--- src/rtl/current_source_ctrl.sv ---
// Closed-loop oscillator current-source controller: times the counter window, evaluates the
// frozen edge count against TARGET with a deadband and steps a saturating DAC code.
module current_source_ctrl #(
    parameter int CODE_W        = 6,
    parameter int CODE_INIT     = 32,
    parameter int WINDOW_CYCLES = 64,
    parameter int SETTLE_CYCLES = 4,
    parameter int DEADBAND      = 2,
    parameter int LOCK_COUNT    = 4
) (
    input  logic              CLK,
    input  logic              internal_rst_n,
    input  logic              EN,
    input  logic [7:0]        TARGET,
    input  logic [7:0]        COUNTER,
    output logic              COUNT_DONE,
    output logic [CODE_W-1:0] ISRC_CODE,
    output logic              MEAS_VALID,
    output logic [7:0]        MEAS_COUNT,
    output logic              LOCKED,
    output logic              SAT_HI,
    output logic              SAT_LO
);

    localparam logic [1:0] S_IDLE   = 2'd0;
    localparam logic [1:0] S_WINDOW = 2'd1;
    localparam logic [1:0] S_HOLD   = 2'd2;
    localparam logic [1:0] S_EVAL   = 2'd3;

    localparam int TMR_MAX = (WINDOW_CYCLES > SETTLE_CYCLES) ? WINDOW_CYCLES : SETTLE_CYCLES;
    localparam int TMR_W   = (TMR_MAX > 1) ? $clog2(TMR_MAX) : 1;
    localparam int LOCK_W  = $clog2(LOCK_COUNT + 1);

    localparam logic [TMR_W-1:0]  WIN_LAST    = TMR_W'(WINDOW_CYCLES - 1);
    localparam logic [TMR_W-1:0]  SETTLE_LAST = TMR_W'(SETTLE_CYCLES - 1);
    localparam logic [LOCK_W-1:0] LOCK_FULL   = LOCK_W'(LOCK_COUNT);
    localparam logic [CODE_W-1:0] CODE_MAX    = {CODE_W{1'b1}};
    localparam logic signed [9:0] DB_S        = 10'(DEADBAND);

    logic [1:0]        state_q, state_d;
    logic [TMR_W-1:0]  timer_q, timer_d;
    logic [LOCK_W-1:0] lock_q, lock_d;
    logic [CODE_W-1:0] code_q, code_d;
    logic              count_done_q, count_done_d;
    logic              meas_valid_q, meas_valid_d;
    logic [7:0]        meas_count_q, meas_count_d;
    logic              locked_q, locked_d;
    logic              sat_hi_q, sat_hi_d;
    logic              sat_lo_q, sat_lo_d;

    // Signed error over 10 bits cannot wrap, so the band edges clamp naturally at 0 and 255.
    logic signed [9:0] err;
    assign err = $signed({2'b00, COUNTER}) - $signed({2'b00, TARGET});

    function automatic logic [CODE_W-1:0] step_code(input logic [CODE_W-1:0] code,
                                                     input logic up);
        if (up)
            return (code == CODE_MAX) ? code : code + 1'b1;
        else
            return (code == '0) ? code : code - 1'b1;
    endfunction

    always_comb begin
        state_d      = state_q;
        timer_d      = timer_q;
        lock_d       = lock_q;
        code_d       = code_q;
        meas_valid_d = 1'b0;
        meas_count_d = meas_count_q;
        locked_d     = locked_q;
        sat_hi_d     = sat_hi_q;
        sat_lo_d     = sat_lo_q;

        case (state_q)
            S_IDLE: begin
                if (EN) begin
                    state_d = S_WINDOW;
                    timer_d = '0;
                end
            end
            S_WINDOW, S_HOLD: begin
                if (!EN) begin
                    state_d  = S_IDLE;
                    timer_d  = '0;
                    lock_d   = '0;
                    locked_d = 1'b0;
                end else if (timer_q == ((state_q == S_WINDOW) ? WIN_LAST : SETTLE_LAST)) begin
                    state_d = (state_q == S_WINDOW) ? S_HOLD : S_EVAL;
                    timer_d = '0;
                end else begin
                    timer_d = timer_q + 1'b1;
                end
            end
            default: begin
                state_d      = EN ? S_WINDOW : S_IDLE;
                timer_d      = '0;
                meas_valid_d = 1'b1;
                meas_count_d = COUNTER;
                sat_hi_d     = 1'b0;
                sat_lo_d     = 1'b0;
                if (err < -DB_S) begin
                    code_d   = step_code(code_q, 1'b1);
                    sat_hi_d = (code_q == CODE_MAX);
                    lock_d   = '0;
                    locked_d = 1'b0;
                end else if (err > DB_S) begin
                    code_d   = step_code(code_q, 1'b0);
                    sat_lo_d = (code_q == '0);
                    lock_d   = '0;
                    locked_d = 1'b0;
                end else begin
                    if (lock_q != LOCK_FULL)
                        lock_d = lock_q + 1'b1;
                    locked_d = (lock_q >= LOCK_FULL - 1'b1);
                end
            end
        endcase

        count_done_d = (state_d != S_WINDOW);
    end

    always_ff @(posedge CLK or negedge internal_rst_n) begin
        if (!internal_rst_n) begin
            state_q      <= S_IDLE;
            timer_q      <= '0;
            lock_q       <= '0;
            code_q       <= CODE_W'(CODE_INIT);
            count_done_q <= 1'b1;
            meas_valid_q <= 1'b0;
            meas_count_q <= '0;
            locked_q     <= 1'b0;
            sat_hi_q     <= 1'b0;
            sat_lo_q     <= 1'b0;
        end else begin
            state_q      <= state_d;
            timer_q      <= timer_d;
            lock_q       <= lock_d;
            code_q       <= code_d;
            count_done_q <= count_done_d;
            meas_valid_q <= meas_valid_d;
            meas_count_q <= meas_count_d;
            locked_q     <= locked_d;
            sat_hi_q     <= sat_hi_d;
            sat_lo_q     <= sat_lo_d;
        end
    end

    assign COUNT_DONE = count_done_q;
    assign ISRC_CODE  = code_q;
    assign MEAS_VALID = meas_valid_q;
    assign MEAS_COUNT = meas_count_q;
    assign LOCKED     = locked_q;
    assign SAT_HI     = sat_hi_q;
    assign SAT_LO     = sat_lo_q;

endmodule
--- config.mk ---
export PLATFORM = ihp-sg13g2
export DESIGN_NAME = current_source_ctrl
export DESIGN_NICKNAME = d
export VERILOG_FILES = /design/src/rtl/current_source_ctrl.sv
export SDC_FILE = /design/constraint.sdc
export NUM_CORES = 1
export LEC_CHECK = 0
export BUFFER_PORTS_ARGS = -buffer_cell sg13g2_buf_2
export CAP_MARGIN = 20
export CORE_MARGIN = 20
export CORE_UTILIZATION = 41
export CTS_CLUSTER_SIZE = 4
export DETAILED_ROUTE_END_ITERATION = 12
export PLACE_DENSITY_LB_ADDON = 0.25
export SYNTH_ARGS = -nofsm -noshare
export SYNTH_HDL_FRONTEND = slang
export SYNTH_SLANG_ARGS = --single-unit
--- constraint.sdc ---
create_clock -name CLK -period 1.5 [get_ports CLK]
set_clock_uncertainty 0.05 [all_clocks]
set_input_delay 0.15 -clock CLK [delete_from_list [all_inputs] [get_ports CLK]]
set_output_delay 0.15 -clock CLK [all_outputs]
set_load 0.01 [all_outputs]
==> results of run 1 <==
-- timing repair --
| action | in CTS | in global routing |
|---|---|---|
| pin swaps | 13 | 16 |
| hold endpoints to repair | 0 | 0 |
| endpoints found under the setup margin | 11 | 12 |
| setup buffers | 13 | 4 |
| hold buffers | 0 | 0 |
| gates cloned | 0 | 0 |
| gates resized for setup | 10 | 4 |
-- layout by cell type, fill, tap and decap left out, types with 12 or more instances in the layout --
cell / n
buf_2: 40
xnor2_1: 12
a21oi_1: 14
dfrbpq_1: 30
o21ai_1: 27
nor2_1: 13
nand2b_1: 17
nand2_1: 35
inv_1: 16
nor2b_1: 15
buf_1: 78
-- sequential cells by signal, indices dropped and copies added (netlist names) --
| register | cells |
|---|---|
| state_q | 2 |
| MEAS_VALID | 1 |
| LOCKED | 1 |
| timer_q | 6 |
| SAT_HI | 1 |
| lock_q | 3 |
| ISRC_CODE | 6 |
| MEAS_COUNT | 8 |
| SAT_LO | 1 |
| COUNT_DONE | 1 |
-- per-layer routing --
layer	up-vias	share of wire (%)	track usage [%]	wire length (µm)
Metal2	962	58	16.1	4450
Metal5	-	0	0	0
Metal1	1194	-	-	-
Metal4	0	1.7	0	131
Metal3	31	40	8.79	3120
-- critical path, stage by stage --
cell	delay [ns]
buf_16	0.06
nand2b_1	0.09
a221oi_1	0.22
or2_1	0.18
xor2_1	0.13
a221oi_1	0.08
buf_2	0.11
buf_1	0.07
or3_1	0.14
o21ai_1	0.09
nand3_1	0.10
buf_4	0.11
o21ai_1	0.05
xnor2_1	0.11
-- how the worst max path moves through the flow --
stage / start / slack, ns / end
after floorplan: TARGET[0] / -0.09 / ISRC_CODE[4]
after global placement: TARGET[0] / -0.36 / ISRC_CODE[4]
after detailed placement: TARGET[0] / -0.38 / lock_q[0]
after CTS: TARGET[1] / -0.1 / lock_q[0]
after global routing: TARGET[1] / -0.26 / ISRC_CODE[2]
final: TARGET[1] / -0.16 / ISRC_CODE[3]
-- power by group through the flow --
stage / Combinational [mW] / Clock, mW / Sequential, mW
final: 0.337 / 0.412 / 1.11
after global routing: 0.372 / 0.460 / 1.11
after CTS: 0.327 / 0.424 / 1.11
after detailed placement: 0.298 / 0 / 1.12
after global placement: 0.293 / 0 / 1.12
after floorplan: 0.150 / 0 / 1.12
-- cells by family (layout without fill, tap and decap cells) --
| family | Yosys count | after routing | synth area share, % |
|---|---|---|---|
| AOI/OAI and AO/OA | 65 | 65 | 18.2 |
| xor gates and xnor gates | 14 | 14 | 5.54 |
| and+or+nand+nor | 129 | 129 | 30.7 |
| muxes | 6 | 6 | 2.97 |
| DFF | 30 | 30 | 40.0 |
| buffers and inverters | 16 | 146 | 2.47 |
-- area by class of cell --
class / count / area, µm² / area share (%)
Clock buffer: 9 / 131 / 2.68
Clock inverter: 2 / 10.9 / 0.223
Inverter: 14 / 76.2 / 1.56
Multi-Input combinational cell: 214 / 2160 / 44.2
Sequential cell: 30 / 1470 / 30.1
Timing Repair Buffer: 121 / 1030 / 21.2
==> impl_metrics.yaml, run 1 <==
timing:
  final-hold-violation-count: 0
  rsz0062_at_grt: "true"
  drv_fanout: 0
  fin_ws_ns: -0.160
  finalCriticalPeriod_ns: 1.66
  min_period_over_period_pct: 111
  fin_tns_setup_ns: -1.33
  max_slew.worst_pin.slew_ns: 0.336
  maxSlewHeadroom_pct: 86.6
  hold_slack_ns: 0.0873
  setup_viol: 11
  slew_viol_final: 0
  fmax_mhz: 602
synthesis:
  synth-seq-area-share_pct: 40.0
  synthTopCellsByArea: "dfrbpq_1 40%, nand2_1 7.7%, o21ai_1 6.7%"
  yosysTopAreaCellShare_pct: 40.0
  yosys.cell_types.count: 25
  yosysMostFrequentCell: "nand2_1"
  synthesis.nets: 279
  synth_cells: 260
  syn_avg_cell_area_um2: 14.1
  yosysWarnings: 1
  yosys_register_bits: 30
  ys.flop_type: "dfrbpq_1"
  yosysTopAreaCell: "dfrbpq_1"
  synthTopCellsByCount: "39 x nand2_1, 30 x dfrbpq_1, 27 x o21ai_1"
  syn_area_mm2: 0.00367
hold_path:
  hold_path_end: "state_q[1]"
  hold_depth: 2
  hold_class: "primary input to flip-flop"
  min_from: "EN"
cts:
  cts_tree: "built"
  cts_buffers: 9
  clockBufferDepth: 2
  htree_levels: 3
  cts.sinks: 30
  path_clk_slew_ns: 0.04
  root_buffer: "buf_4"
  clk_latency_ns: 0.22
final_layout:
  finalInstanceArea_mm2: 0.00488
  n_antenna_cell: 0
  fin_util_pct: 57.2
  syn2layout_area_growth_pct: 32.9
  nets: 409
  n_fill_cell: 509
  stdcell_count: 390
  drive_above_1_share_pct: 16.4
critical_path:
  critPathLaunchType: "primary input"
  path_class: "primary input to flip-flop"
  cp_max_fo: 5
  required_ns: 1.54
  r2r-end: "ISRC_CODE[3]"
  worstPathArrival_ns: 1.70
  reg2reg_depth: 10
  ff2ff_setup_slack_ns: 0.06
  rr_startpoint: "ISRC_CODE[3]"
  critPathCaptureType: "flip-flop"
job:
  max-cap-violations: 0
placement:
  placedInstanceArea_mm2: 0.00449
  place_hpwl_mm: 6.03
  io_buffer_count: 37
  gp_congestion: 0.492
  dp_slack_ns: -0.378
  dp.cells: 363
floorplanning:
  coreArea_mm2: 0.00853
  die_area_mm2: 0.0181
  n_tap_cell: 0
  rows: 24
  start_util_pct: 43.0
  die_w_um: 135
  io_pins: 38
  die_h_um: 135
power:
  pwr-share-clk_pct: 22.2
  power.density_mw_per_mm2: 380
  p_total_mw: 1.86
  p_sw_share_pct: 20.7
  comb_power_share_pct: 18.2
  p_int_mw: 1.47
  leakagePower_nw: 249
  power_frac_seq_pct: 59.6
  peakVddDrop_v: 0.0143
  p_switching_mw: 0.384
routing:
  first_pass_iters: 4
  via_per_inst: 5.61
  drc_errors: 0
  drt-initial-drc-count: 139
  ant_nets: 0
  vias: 2187
  wl_mm: 7.70
  wl_per_cell_um: 19.7
global_route:
  antenna_found_initial: 0
  grt_first_pass_wirelength_mm: 12.2
  grt_pass1_vias: 2189
  grt_max_degree: 9
  grtUsageTotal_pct: 5.98
  grt_remaining_overflow: 0
outcome:
  status: "complete, but fails checks"
  failed_checks: "setup timing"
No activity file was read; power rests on OpenSTA's default activity.
==> inputs of run 2 (changes only) <==
- clock period: 1.5 -> 1.35 ns (I/O delays scaled with it)
==> impl_metrics.yaml, run 2 (synthesis results as in run 1) <==
cts:
  cts_tree: "built"
  cts_hold_buf: 0
  clockBufferDepth: 2
  path_clk_slew_ns: 0.04
  cts_buffers: 9
  clk_latency_ns: 0.22
  htree_levels: 3
  root_buffer: "buf_4"
  cts.sinks: 30
global_route:
  grtUsageTotal_pct: 6.37
  grt_remaining_overflow: 0
  grt_first_pass_wirelength_mm: 13.1
  antenna_found_initial: 0
  grt_pass1_vias: 2271
  grt_max_degree: 9
critical_path:
  path_class: "primary input to flip-flop"
  worstPathArrival_ns: 1.75
  critPathCaptureType: "flip-flop"
  cp_max_fo: 5
  r2r-end: "ISRC_CODE[2]"
  required_ns: 1.39
  reg2reg_depth: 10
  critPathLaunchType: "primary input"
  rr_startpoint: "ISRC_CODE[3]"
  ff2ff_setup_slack_ns: -0.05
placement:
  gp_congestion: 0.489
  dp_slack_ns: -0.544
  dp.cells: 370
  place_hpwl_mm: 5.94
  io_buffer_count: 37
floorplanning:
  die_area_mm2: 0.0181
  die_h_um: 135
  coreArea_mm2: 0.00853
  io_pins: 38
  die_w_um: 135
  start_util_pct: 43.0
  rows: 24
  n_tap_cell: 0
timing:
  fin_ws_ns: -0.361
  drv_fanout: 0
  min_period_over_period_pct: 127
  final-hold-violation-count: 0
  fmax_mhz: 584
  finalCriticalPeriod_ns: 1.71
  maxSlewHeadroom_pct: 86.4
  slew_viol_final: 0
  rsz0062_at_grt: "true"
  max_slew.worst_pin.slew_ns: 0.341
  hold_slack_ns: 0.0752
  setup_viol: 12
power:
  p_total_mw: 2.08
  power.density_mw_per_mm2: 407
  leakagePower_nw: 234
  peakVddDrop_v: 0.00483
final_layout:
  regArea_mm2: 0.00147
  largest_reg_flops: 8
  final_common_cell: "buf_1"
  fin_util_pct: 60.0
  stdcell_count: 415
  drive_above_1_share_pct: 17.8
  nets: 434
  n_fill_cell: 509
  multiInputGateArea_mm2: 0.00219
  syn2layout_area_growth_pct: 39.5
  final_cell_mix: "98 x buf_1, 43 x buf_2, 35 x nand2_1"
  n_antenna_cell: 0
routing:
  first_pass_iters: 4
  via_per_inst: 5.46
  wl_per_cell_um: 19.5
  vias: 2265
  wl_mm: 8.08
  drt-initial-drc-count: 126
  drc_errors: 0
  ant_nets: 0
outcome:
  status: "complete, but fails checks"
  failed_checks: "setup timing"
hold_path:
  min_from: "EN"
  hold_class: "primary input to flip-flop"
  hold_depth: 2
  hold_path_end: "state_q[1]"
job:
  max-cap-violations: 0
[run 2: power breakdown]
part           internal (mW)  switching [mW]  total [mW]
clock network          0.247           0.207       0.455
logic                  0.196           0.204       0.401
registers               1.21          0.0209        1.23
[run 2: worst max-delay path, stage by stage]
cell and delay [ns]:
buf_16 0.06, nand2b_2 0.12, o21ai_1 0.15, o21ai_1 0.10, a221oi_1 0.19, xnor2_1 0.18, buf_1 0.11, buf_2 0.08
or3_1 0.16, o21ai_1 0.10, nand3_1 0.10, buf_4 0.10, o21ai_1 0.06, xnor2_1 0.11
[run 2: worst max path at each step]
| stage | depth (start not counted) | endpoint | slack (ns) | startpoint |
|---|---|---|---|---|
| detailed placement | 11 | ISRC_CODE[4] | -0.54 | COUNTER[0] |
| global route | 14 | ISRC_CODE[3] | -0.43 | COUNTER[0] |
| finish | 14 | ISRC_CODE[2] | -0.36 | COUNTER[0] |
| floorplan | 10 | ISRC_CODE[4] | -0.22 | TARGET[0] |
| global placement | 13 | ISRC_CODE[4] | -0.49 | COUNTER[0] |
| CTS | 12 | lock_q[0] | -0.24 | COUNTER[0] |
[run 2: what timing repair did]
| action | in CTS | in global routing |
|---|---|---|
| gates cloned | 0 | 0 |
| endpoints found under the setup margin | 12 | 12 |
| endpoints found under the hold margin | 0 | 0 |
| gates resized for setup | 16 | 10 |
| setup buffers | 27 | 8 |
| pin swaps | 15 | 31 |
[run 2: cell type report]
type,instances,area share [%]
inverter,14,1.49
clock buffer,9,2.55
sequential,30,28.7
multi-input combinational,214,42.8
clock inverter,2,0.213
timing repair buffer,146,24.3
[run 2: metal layers]
metal	up-vias	wire [µm]	track usage (%)
Metal2	975	4700	16.9
Metal1	1249	-	-
Metal3	41	3200	9.52
Metal5	-	0	0
Metal4	0	177	0
[run 2: per-stage QoR]
step,TNS [ns],instance area (µm²)
3_3_place_gp,-4.91,4550
5_1_grt,-4.74,5120
3_5_place_dp,-5.46,4550
4_1_cts,-2.47,5010
2_1_floorplan,-1.93,3670
6_report,-3.71,5120
==> inputs of run 3 (changes only) <==
- SKIP_CTS_REPAIR_TIMING: not set -> 1
==> impl_metrics.yaml, run 3 (synthesis results as in run 1) <==
cts:
  clk_latency_ns: 0.22
  cts_buffers: 9
  cts_tree: "built"
  cts.sinks: 30
  path_clk_slew_ns: 0.04
  htree_levels: 3
  clockBufferDepth: 2
  root_buffer: "buf_4"
global_route:
  grt_pass1_vias: 2143
  grt_remaining_overflow: 0
  antenna_found_initial: 0
  grtUsageTotal_pct: 5.82
  grt_max_degree: 9
  grt_first_pass_wirelength_mm: 12.0
timing:
  finalCriticalPeriod_ns: 1.72
  max_slew.worst_pin.slew_ns: 0.334
  maxSlewHeadroom_pct: 86.7
  final-hold-violation-count: 0
  fmax_mhz: 581
  slew_viol_final: 0
  min_period_over_period_pct: 127
  fin_ws_ns: -0.370
  setup_viol: 12
  fin_tns_setup_ns: -3.46
  rsz0062_at_grt: "true"
  drv_fanout: 0
final_layout:
  n_fill_cell: 510
  final_cell_mix: "81 x buf_1, 39 x buf_2, 35 x nand2_1"
  multiInputGateArea_mm2: 0.00219
  nets: 416
  final_common_cell: "buf_1"
  n_antenna_cell: 0
  fin_util_pct: 58.9
  largest_reg_flops: 8
  regArea_mm2: 0.00147
  syn2layout_area_growth_pct: 37.0
  drive_above_1_share_pct: 18.1
floorplanning:
  die_h_um: 135
  n_tap_cell: 0
  start_util_pct: 43.0
  rows: 24
  io_pins: 38
  die_area_mm2: 0.0181
  coreArea_mm2: 0.00853
  die_w_um: 135
outcome:
  status: "complete, but fails checks"
  failed_checks: "setup timing"
critical_path:
  cp_max_fo: 5
  critPathCaptureType: "flip-flop"
  worstPathArrival_ns: 1.77
  path_class: "primary input to flip-flop"
  required_ns: 1.40
  critPathLaunchType: "primary input"
routing:
  first_pass_iters: 4
  drc_errors: 0
  via_per_inst: 5.49
  ant_nets: 0
  drt-initial-drc-count: 106
  vias: 2181
  wl_mm: 7.81
  wl_per_cell_um: 19.7
placement:
  gp_congestion: 0.489
  dp_slack_ns: -0.544
  io_buffer_count: 37
  place_hpwl_mm: 5.94
power:
  pwr-share-clk_pct: 21.8
  peakVddDrop_v: 0.00482
  p_total_mw: 2.08
  p_sw_share_pct: 20.8
  comb_power_share_pct: 19.2
  p_switching_mw: 0.432
  power_frac_seq_pct: 59.0
  leakagePower_nw: 241
  p_int_mw: 1.65
  power.density_mw_per_mm2: 414
hold_path:
  hold_class: "primary input to flip-flop"
job:
  max-cap-violations: 0
-- run 3: changes by cell type in the layout (fill, tap and decap cells not counted) --
cell and delta:
nor2_1 -1, buf_8 +3, nor3_2 -1, buf_2 -4, a21oi_1 +2, nor4_1 -1, nor2_2 +1, nor4_2 +1
a21oi_2 -2, buf_1 -17, nor3_1 +1
-- run 3: power groups by stage --
stage	registers (mW)	clock network (mW)	logic, mW
after floorplan	1.25	0	0.167
after global placement	1.24	0	0.332
after detailed placement	1.24	0	0.337
after CTS	1.23	0.464	0.337
after global routing	1.23	0.505	0.439
final	1.23	0.454	0.400
-- run 3: metrics by stage --
stage | std cells | hold slack [ns] | cell area (µm²)
finish | 397 | 0.0779 | 5030
global route | 397 | 0.0635 | 5030
CTS | 381 | 0.0681 | 4700
detailed placement | 370 | 0.229 | 4550
global placement | 370 | 0.228 | 4550
floorplan | 260 | 0.172 | 3670
-- run 3: cell type report --
| type | instances | share of cell area [%] |
|---|---|---|
| clock inverters | 2 | 0.216 |
| multi-input cells | 214 | 43.5 |
| inverters | 14 | 1.52 |
| clock buffers | 9 | 2.60 |
| repair buffers | 128 | 23.0 |
| flip-flops and latches | 30 | 29.2 |
-- run 3: path summary, 6_finish.rpt --
kind	to	slack, ns	cells after the start	start
setup / recovery	lock_q[1]	-0.37	16	TARGET[1]
hold / removal	state_q[1]	0.08	2	EN
setup reg to reg	ISRC_CODE[2]	-0.04	10	ISRC_CODE[0]
hold reg to reg	MEAS_COUNT[7]	0.23	2	MEAS_COUNT[7]
max in group asynchronous	MEAS_COUNT[1]	0.87	2	internal_rst_n
min in group asynchronous	LOCKED	0.11	1	internal_rst_n
-- run 3: critical path, stage by stage --
cell and delay, ns:
buf_16 0.05, buf_1 0.07, buf_1 0.07, nor2b_1 0.04
o21ai_1 0.12, o21ai_1 0.08, a221oi_1 0.20, xnor2_1 0.20
buf_1 0.12, nor3_2 0.05, buf_8 0.08, mux2_1 0.11
a22oi_1 0.18, buf_1 0.13, a21oi_2 0.03, a21o_1 0.10
-- run 3: layer usage --
| layer | up-vias | global-route usage (%) | wire length [µm] |
|---|---|---|---|
| Metal1 | 1212 | - | - |
| Metal2 | 937 | 14.7 | 4510 |
| Metal3 | 32 | 9.28 | 3180 |
| Metal4 | 0 | 0 | 132 |
| Metal5 | - | 0 | 0 |
